[src/rtl/can_tx_framer.sv]
// CAN 2.0A standard data frame transmitter: one bus bit per clock, with CRC-15,
// bit stuffing, a modelled ACK slot and the bit_chk/ack qualifier strobes.
module can_tx_framer #(
  parameter bit          ACK_DRIVE = 1'b1,
  parameter int unsigned IFS_BITS  = 3
) (
  input  logic        clock,
  input  logic        reset,
  input  logic        start,
  input  logic [10:0] id,
  input  logic [3:0]  dlc,
  input  logic [63:0] data,
  output logic        ready,
  output logic        tx_bit,
  output logic        bit_chk,
  output logic        ack,
  output logic        done,
  output logic [14:0] crc_out
);

  typedef enum logic [3:0] {
    IDLE, SOF, ARB, CTRL, DATA, CRC, CRC_DELIM, ACK_SLOT, ACK_DELIM, EOF, IFS
  } state_t;

  state_t      state, state_d, field_next;
  logic [6:0]  cnt, cnt_d;
  logic [2:0]  run, run_d;
  logic        last_bit, last_d;
  logic [14:0] crc, crc_d;
  logic [10:0] id_q;
  logic [3:0]  dlc_q;
  logic [63:0] data_q;

  logic        tx_d, chk_d, ack_d, done_d, ready_d;
  logic [14:0] crc_out_d;
  logic        accept, field_bit, field_end, advance, stuff_region, stuff_now;
  logic [6:0]  data_bits;
  logic [3:0]  arb_idx, crc_idx;
  logic [5:0]  data_idx;

  assign data_bits = dlc_q[3] ? 7'd64 : {1'b0, dlc_q[2:0], 3'b000};
  assign arb_idx   = 4'd10 - cnt[3:0];
  assign data_idx  = 6'd63 - cnt[5:0];
  assign crc_idx   = 4'd14 - cnt[3:0];
  assign accept    = (state == IDLE) && ready && start;

  // Field decode: the unstuffed bit for the current state/counter and where the field ends.
  always_comb begin
    field_bit  = 1'b1;
    field_end  = 1'b0;
    field_next = state;
    case (state)
      SOF: begin
        field_bit  = 1'b0;
        field_end  = 1'b1;
        field_next = ARB;
      end
      ARB: begin
        field_bit  = (cnt == 7'd11) ? 1'b0 : id_q[arb_idx];
        field_end  = (cnt == 7'd11);
        field_next = CTRL;
      end
      CTRL: begin
        case (cnt[2:0])
          3'd2:    field_bit = dlc_q[3];
          3'd3:    field_bit = dlc_q[2];
          3'd4:    field_bit = dlc_q[1];
          3'd5:    field_bit = dlc_q[0];
          default: field_bit = 1'b0;
        endcase
        field_end  = (cnt == 7'd5);
        field_next = (data_bits == 7'd0) ? CRC : DATA;
      end
      DATA: begin
        field_bit  = data_q[data_idx];
        field_end  = (cnt == data_bits - 7'd1);
        field_next = CRC;
      end
      CRC: begin
        field_bit  = crc[crc_idx];
        field_end  = (cnt == 7'd14);
        field_next = CRC_DELIM;
      end
      CRC_DELIM: begin
        field_end  = 1'b1;
        field_next = ACK_SLOT;
      end
      ACK_SLOT: begin
        field_bit  = ~ACK_DRIVE;
        field_end  = 1'b1;
        field_next = ACK_DELIM;
      end
      ACK_DELIM: begin
        field_end  = 1'b1;
        field_next = EOF;
      end
      EOF: begin
        field_end  = (cnt == 7'd6);
        field_next = IFS;
      end
      IFS: begin
        field_end  = (cnt == 7'(IFS_BITS - 1));
        field_next = IDLE;
      end
      default: begin
        field_bit  = 1'b1;
        field_end  = 1'b0;
        field_next = IDLE;
      end
    endcase
  end

  // Next-state, stuffing, CRC and registered-output values.
  // A stuff bit owed after the last CRC bit is emitted while sitting in CRC_DELIM
  // (run==5 is only reachable there straight out of the CRC field).
  always_comb begin
    state_d   = state;
    cnt_d     = cnt;
    run_d     = run;
    last_d    = last_bit;
    crc_d     = crc;
    tx_d      = 1'b1;
    chk_d     = 1'b0;
    ack_d     = 1'b0;
    done_d    = 1'b0;
    ready_d   = ready;
    crc_out_d = crc_out;
    advance   = 1'b0;
    stuff_region = (state inside {SOF, ARB, CTRL, DATA, CRC}) ||
                   ((state == CRC_DELIM) && (run == 3'd5));
    stuff_now    = stuff_region && (run == 3'd5);

    if (state == IDLE) begin
      ready_d = 1'b1;
      if (accept) begin
        ready_d = 1'b0;
        state_d = SOF;
        cnt_d   = '0;
        run_d   = '0;
        crc_d   = '0;
      end
    end else if (stuff_now) begin
      tx_d   = ~last_bit;
      chk_d  = 1'b1;
      run_d  = 3'd1;
      last_d = ~last_bit;
    end else begin
      tx_d    = field_bit;
      chk_d   = stuff_region;
      advance = 1'b1;
      if (stuff_region) begin
        run_d  = ((run != 3'd0) && (field_bit == last_bit)) ? run + 3'd1 : 3'd1;
        last_d = field_bit;
      end
    end

    if (advance) begin
      if (state inside {SOF, ARB, CTRL, DATA})
        crc_d = {crc[13:0], 1'b0} ^ ((field_bit ^ crc[14]) ? 15'h4599 : 15'h0000);
      if (field_end) begin
        state_d = field_next;
        cnt_d   = '0;
      end else begin
        cnt_d = cnt + 7'd1;
      end
      ack_d  = (state == CRC_DELIM);
      done_d = (state == IFS) && field_end;
    end

    if (state == CRC)
      crc_out_d = crc;
  end

  // State, counters and registered outputs.
  always_ff @(posedge clock or negedge reset) begin
    if (!reset) begin
      state    <= IDLE;
      cnt      <= '0;
      run      <= '0;
      last_bit <= 1'b1;
      crc      <= '0;
      tx_bit   <= 1'b1;
      bit_chk  <= 1'b0;
      ack      <= 1'b0;
      done     <= 1'b0;
      ready    <= 1'b1;
      crc_out  <= '0;
    end else begin
      state    <= state_d;
      cnt      <= cnt_d;
      run      <= run_d;
      last_bit <= last_d;
      crc      <= crc_d;
      tx_bit   <= tx_d;
      bit_chk  <= chk_d;
      ack      <= ack_d;
      done     <= done_d;
      ready    <= ready_d;
      crc_out  <= crc_out_d;
    end
  end

  // Frame contents captured on an accepted start.
  always_ff @(posedge clock or negedge reset) begin
    if (!reset) begin
      id_q   <= '0;
      dlc_q  <= '0;
      data_q <= '0;
    end else if (accept) begin
      id_q   <= id;
      dlc_q  <= dlc;
      data_q <= data;
    end
  end

endmodule

[config.mk]
export PLATFORM = ihp-sg13g2
export DESIGN_NAME = can_tx_framer
export DESIGN_NICKNAME = d
export VERILOG_FILES = /design/src/rtl/can_tx_framer.sv
export SDC_FILE = /design/constraint.sdc
export NUM_CORES = 1
export LEC_CHECK = 0
export ABC_AREA = 1
export BUFFER_PORTS_ARGS = -buffer_cell sg13g2_buf_2
export CAP_MARGIN = 20
export CORE_MARGIN = 22
export CORE_UTILIZATION = 30
export DETAILED_ROUTE_END_ITERATION = 6
export PLACE_DENSITY = 0.45
export SLEW_MARGIN = 20
export SYNTH_ARGS = -nofsm -noshare
export SYNTH_HDL_FRONTEND = slang
export SYNTH_SLANG_ARGS = --single-unit
[constraint.sdc]
create_clock -name clock -period 2.75 [get_ports clock]
set_input_delay 0.55 -clock clock [delete_from_list [all_inputs] [get_ports clock]]
set_output_delay 0.55 -clock clock [all_outputs]
set_load 0.01 [all_outputs]
==> metrics.md, run 1 <==
| Metric | Value |
|---|---|
| Status | `finished with violations` |
| Failing checks | `fanout limit` |
| Largest net degree at the start of global routing | `17` |
| Critical Path Sink Type | `register` |
| RSZ-0062 raised after global routing | `no` |
| Worst-Margin Slew | `467 ps` |
| Initial antenna violation count | `0` |
| Multi-input gate area | `4500 um^2` |
| Metal3 wire len | `12.8 mm` |
| Synth Cell Area | `11500 um^2` |
| Top cells by area, synth | `dfrbpq_1, mux2_1, nand2_1` |
| Max Slew Vio Count | `0` |
| CTS tree | `built` |
| Vias in the first global route | `5688` |
| Core Area | `37800 um^2` |
| Final Non-Filler Cells | `855` |
| Post-layout util | `37.3%` |
| DRT Pass-1 Iters | `4` |
| Sequential fraction of the synthesis area | `54.8%` |
| DP Area | `12600 um^2` |
| Commonest non-fill, non-tap cell in the layout | `dfrbpq_1` |
| Synth-to-Final Area Change | `22.1%` |
| Later-pin clock latency in the skew report | `370 ps` |
| Syn nets | `754` |
| Chip height | `240 um` |
| Num tapcells | `0` |
| CP Data Arrival Time | `2380 ps` |
| Vias/cell | `5.92` |
| Top cell type's share of synthesized area | `54.8%` |
| GRT Overall Usage | `6.06%` |
| Setup bufs post-CTS | `0` |
| Mean post-synth cell area | `17.2 um^2` |
| DP HPWL | `20.6 mm` |
| Worst hold path class | `register to register` |
| Fin crit period | `2140 ps` |
| Worst EP required | `2990 ps` |
| Slew margin rel. | `81.4%` |
| Final instance area | `14100 um^2` |
| Max Cap Viol | `0` |
| Max-fanout violation count | `1` |
| Nets | `938` |
| Reg clk slew, reported paths | `20 ps` |
| Initial Util | `30.5%` |
| CTS Sinks | `129` |
| Antenna diodes | `0` |
| Routed Wire Length | `25.7 mm` |
| Setup-failing EPs final | `0` |
| Number of DRC markers in iteration 0 | `167` |
| Pre-CTS setup slack | `546 ps` |
| Cell variety after synth | `28` |
| Power Density | `352 nW/um^2` |
| Gr ovfl total | `0` |
| Die Area | `57600 um^2` |
| Die width | `240 um` |
| Hold bufs inserted after CTS | `0` |
| Final WS setup | `613 ps` |
| Routed Antenna Nets | `0` |
| Clk buf depth | `3` |
| Post-Synthesis Cells | `672` |
| First-pass GRT wire length | `39.6 mm` |
| DR WL Metal4 | `229 um` |
| Most frequent cells in the layout | `dfrbpq_1, buf_2, nand2_1` |
| Critical path peak fanout | `8` |
| Num CTS Buffers | `49` |
| Row Count | `51` |
| H-tree depth | `5` |
| YS warnings | `1` |
| WS Path Type | `register to register` |
| CP startpoint kind | `register` |
| Clock skew | `11.3 ps` |
| Synth Register Bits | `129` |
| Ports | `102` |
| Wirelength per Cell | `30.1 um` |
| Fill cells | `2411` |
| Metal2 Routed Length | `12.7 mm` |
| Placer Congestion | `0.545` |
| Register area | `6320 um^2` |
| Leakage | `1.56 uW` |
| Port bufs | `101` |
| IR drop worst, VDD | `6.21 mV` |
| Share of cells above drive strength 1 | `20.2%` |
| Cells resized by post-CTS repair | `0` |
| Leading area contributor after synthesis | `dfrbpq_1` |
| Dpl cells | `805` |
| Setup tns final | `0 ps` |
| Final clock period utilization by the worst path | `77.7%` |
| Hold Fails Final Rpt | `0` |
| DRC viols | `0` |
| Root Driver | `buf_8` |
| Vias | `5058` |
| Fmax | `468 MHz` |
stage by stage:
stage | hold WS, ps | total power [uW]
3_5_place_dp | 282 | 2570
3_3_place_gp | 279 | 2570
6_report | 286 | 4950
5_1_grt | 299 | 5080
2_1_floorplan | 267 | 2500
4_1_cts | 289 | 4980
kinds of logic (layout without fill, tap and decap cells):
logic type      Yosys count  in the layout  synth area share [%]
compound gates          120            120                  10.0
xor+xnor                  5              5                 0.629
buf+inv                  97            280                  6.20
flops                   129            129                  54.8
mux                      66             66                  10.4
simple gates            255            255                  17.9
power breakdown:
group          switching, uW  internal (uW)
logic                   37.5           33.1
registers                  0           2480
clock network            673           1720
final cells by class:
type | count | area share, %
inverter | 67 | 2.73
clock inverter | 1 | 0.0387
timing repair buffer | 163 | 9.71
sequential | 129 | 44.9
clock buffer | 49 | 10.7
multi-input combinational | 446 | 31.9
critical path, stage by stage (launching register included):
cell      delay, ps
dfrbpq_1        190
buf_1           190
nor2_2          170
buf_1           150
buf_1           160
a22oi_1         140
nand3_1         120
a21oi_1          80
nand2b_1         90
nand2_2          50
nor2_2           90
nand3_1         260
nand2_2         140
nand2_1          80
nand3_1          50
nand2_1          60
cell usage after synthesis:
library cell and n:
nand4_1 1, inv_2 4, buf_8 2, o21ai_1 49, nand3_1 54, nor2_2 9
a21o_1 1, xnor2_1 5, inv_8 1, nand2b_1 5, buf_1 16, inv_1 62
nand2_2 8, a221oi_1 3, buf_4 4, buf_2 7, nor4_2 1, a21oi_1 40
nor4_1 2, mux2_1 66, buf_16 1, nand2_1 100, nor2_1 62, dfrbpq_1 129
and2_1 2, a22oi_1 27, nor3_1 6, nor2b_1 5
per-layer routing:
| metal | GRT usage, % | up-vias | part of all wire, % |
|---|---|---|---|
| Metal2 | 13.5 | 2268 | 49 |
| Metal5 | 0 | - | 0 |
| Metal3 | 10.9 | 52 | 50 |
| Metal1 | - | 2738 | - |
| Metal4 | 0.0379 | 0 | 0.89 |
final timing paths:
path                       startpoint         end  slack, ps  cells past startpoint
max                            cnt[0]      crc[4]        610                     15
min                        crc_out[6]  crc_out[6]        290                      2
max reg2reg                    cnt[0]      crc[4]        610                     15
min reg2reg                crc_out[6]  crc_out[6]        290                      2
max in group asynchronous       reset  data_q[39]       1620                      4
min in group asynchronous       reset     id_q[3]        640                      2
registers in the layout, indices dropped and copies added (netlist names), 3 cells and up:
register,flops
id_q,11
dlc_q,4
crc,15
crc_out,15
state,4
cnt,7
data_q,64
run,3
(Power assumes the default switching activity.)
==> run 2, diff against run 1 <==
==> constraint.sdc (replaced) <==
create_clock -name clock -period 2.2 [get_ports clock]
set_input_delay 0.44 -clock clock [delete_from_list [all_inputs] [get_ports clock]]
set_output_delay 0.44 -clock clock [all_outputs]
set_load 0.01 [all_outputs]
==> run 2 against run 1 <==
  * The run still ends with fanout limit unresolved
  * Largest power group unchanged
  * Critical endpoint unchanged
  * Critical path depth up 2
  * Sequential share of layout area fell by 0.11 points
  * Core utilization up 0.091 points
  * Setup slack worse by 380 ps
  * Clock-buffer cell count unchanged
  * Die area did not move
  * Non-clock buffer count increased by 3
  * Sequential power increased by 25%
  * Clock skew down 5.9 ps
  * Combinational power rose by 27%
==> metrics.md, run 2 (same netlist as run 1, synthesis figures left out) <==
| Metric | Value |
|---|---|
| Status | `finished with violations` |
| Failing checks | `fanout limit` |
| Switching Share | `14.7% (+0.34 points)` |
| Clk buf depth | `3 (unchanged)` |
| Nets | `941 (+0.32%)` |
| Vias in the first global route | `5680 (-0.14%)` |
| Number of DRC markers in iteration 0 | `249 (+49%)` |
| Largest net degree at the start of global routing | `17 (unchanged)` |
| DP HPWL | `20.9 mm (+1.5%)` |
| Setup-failing EPs final | `0 (unchanged)` |
| Regs by FF count | `data_q: 64 flops, crc: 15 flops, crc_out: 15 flops` |
| Row Count | `51 (unchanged)` |
| Setup bufs post-CTS | `0 (unchanged)` |
| CP top delay family | `simple AND/OR/NAND/NOR gates` |
| Ports | `102 (unchanged)` |
| CTS Sinks | `129 (unchanged)` |
| Max reg flops | `64 (unchanged)` |
| Die width | `240 um (unchanged)` |
| Port bufs | `101 (unchanged)` |
| Wirelength per Cell | `30.6 um (+2.0%)` |
| Max Slew Vio Count | `0 (unchanged)` |
| Critical path peak fanout | `8 (unchanged)` |
| R2R Setup Slk | `240 ps (-380 ps)` |
| IR drop worst, VDD | `12.9 mV (+110%)` |
| CP Data Arrival Time | `2210 ps (-170 ps)` |
| RSZ-0062 raised after global routing | `no` |
| Synth-to-Final Area Change | `22.4%` |
| Critical Path Sink Type | `register` |
| Chip height | `240 um (unchanged)` |
| R2r endpoint | `crc[4]` |
| Fmax | `509 MHz (+8.8%)` |
| Hold path startpoint | `data[29]` |
| Sw Pwr | `913 uW (+28%)` |
| Crit path cell chain | `buf_1 > nor2_2 > buf_1 > a22oi_1 > nand2_1 > nand2_1 > nand2_1 > nor2_1 > nand2_1 > nand2_1 > nand2_1 > nand2_1 > nand3_1 > nand2_2 > nand2_1 > nand3_1 > nand2_1` |
| Clock skew | `5.38 ps (-5.93 ps)` |
| Critical path buffer and inverter count | `2 (-1)` |
| Initial antenna violation count | `0 (unchanged)` |
| Gr ovfl total | `0 (unchanged)` |
| Most frequent cells in the layout | `dfrbpq_1, buf_2, nand2_1` |
| Pwr Total | `6210 uW (+26%)` |
| RR Startpoint | `cnt[1]` |
| Worst path most repeated cell | `nand2_1` |
| Share of cells above drive strength 1 | `20.6% (+0.40 points)` |
| Setup tns final | `0 ps (unchanged)` |
| Top reg by flops | `data_q` |
| Slew margin rel. | `89.3% (+7.9 points)` |
| Worst Hold End | `data_q[29]` |
| Leakage | `1.56 uW (-0.23%)` |
| Worst hold path class | `input pin to register` |
| Hold Fails Final Rpt | `0 (unchanged)` |
| Fin crit period | `1960 ps (-172 ps)` |
| Hold Crit Depth | `3 (+1)` |
| Clock power frac | `48.6% (+0.2 points)` |
| DRT Pass-1 Iters | `4 (unchanged)` |
| Power Density | `440 nW/um^2 (+25%)` |
| Reg power frac | `49.9% (-0.3 points)` |
| CTS tree | `built` |
| Placer Congestion | `0.550 (+0.81%)` |
| Hold bufs inserted after CTS | `0 (unchanged)` |
| Max incr delay on CP | `250 ps (about the same)` |
| R2R depth | `17 (+2)` |
| Worst EP required | `2450 ps (-540 ps)` |
| Routed Antenna Nets | `0 (unchanged)` |
| DRC viols | `0 (unchanged)` |
| WS Path Type | `register to register` |
| Vias/cell | `6.04 (+2.1%)` |
| Num CTS Buffers | `49 (unchanged)` |
| Root Driver | `buf_8` |
| Commonest non-fill, non-tap cell in the layout | `dfrbpq_1` |
| Routed Wire Length | `26.3 mm (+2.3%)` |
| Final clock period utilization by the worst path | `89.3% (+12 points)` |
| Comb pwr share | `1.4% (about the same)` |
| Vias | `5181 (+2.4%)` |
| First-pass GRT wire length | `40.1 mm (+1.4%)` |
| Internal Power | `5300 uW (+25%)` |
| Die Area | `57600 um^2 (unchanged)` |
| Worst-Margin Slew | `268 ps (-198 ps)` |
| Later-pin clock latency in the skew report | `370 ps (about the same)` |
| Num tapcells | `0 (unchanged)` |
| Reg clk slew, reported paths | `20 ps (about the same)` |
| Antenna diodes | `0 (unchanged)` |
| Initial Util | `30.5% (unchanged)` |
| CP startpoint kind | `register` |
| Max-fanout violation count | `1 (unchanged)` |
| Core Area | `37800 um^2 (unchanged)` |
| Max Cap Viol | `0 (unchanged)` |
| Cells resized by post-CTS repair | `0 (unchanged)` |
| H-tree depth | `5 (unchanged)` |
| GRT Overall Usage | `6.15% (+0.090 points)` |
| Slowest-stage cell, CP | `nand3_1` |
-- run 2: cell types whose count changed in the layout (fill, tap and decap cells not counted) --
cell   change
buf_4      +1
buf_1      -1
buf_2      +3
-- run 2: power by group through the flow --
stage	clock network, uW	registers [uW]	logic [uW]
after floorplan	0	3130	0.0710
after global placement	0	3130	90.4
after detailed placement	0	3130	91.1
after CTS	3050	3100	91.4
after global routing	3160	3100	98.5
final	3020	3100	89.6
-- run 2: metal layers --
metal	wire length (um)	vias up	track usage, %	share of wire, %
Metal2	12900	2381	13.7	49
Metal1	-	2742	-	-
Metal3	13200	58	11.1	50
Metal4	257	0	0.0455	0.98
Metal5	0	-	0	0
-- run 2: per-stage QoR --
| stage | std cells | worst slack, ps | utilization (%) | hold slack [ps] | cell area [um^2] |
|---|---|---|---|---|---|
| after global placement | 808 | 306 | 33.4 | 279 | 12600 |
| after CTS | 858 | 246 | 37.4 | 238 | 14100 |
| after floorplan | 672 | 703 | - | 267 | 11500 |
| after detailed placement | 808 | 243 | 33.4 | 283 | 12600 |
| final | 858 | 235 | 37.4 | 254 | 14100 |
| after global routing | 858 | 12.0 | 37.4 | 230 | 14100 |
-- run 2: final cells by class --
class,instances,area [um^2]
clock buffers,49,1500
clock inverters,1,5.44
fillers,2418,23600
inverters,67,385
multi-input cells,446,4500
flip-flops and latches,129,6320
repair buffers,166,1400
-- run 2: tightest hold or removal path, delay by kind of cell --
kind | cells | cell delay (ps)
AOI/OAI and AO/OA | 1 | 30
buffers and inverters | 1 | 60
and+or+nand+nor | 1 | 60
-- run 2: worst max path at each step --
stage | cells past startpoint | startpoint | end | slack, ps
global route | 17 | cnt[1] | crc[7] | 10
global placement | 17 | cnt[1] | crc[3] | 310
detailed placement | 17 | cnt[1] | crc[4] | 240
finish | 17 | cnt[1] | crc[4] | 240
CTS | 17 | cnt[1] | crc[4] | 250
floorplan | 16 | cnt[0] | crc[10] | 700
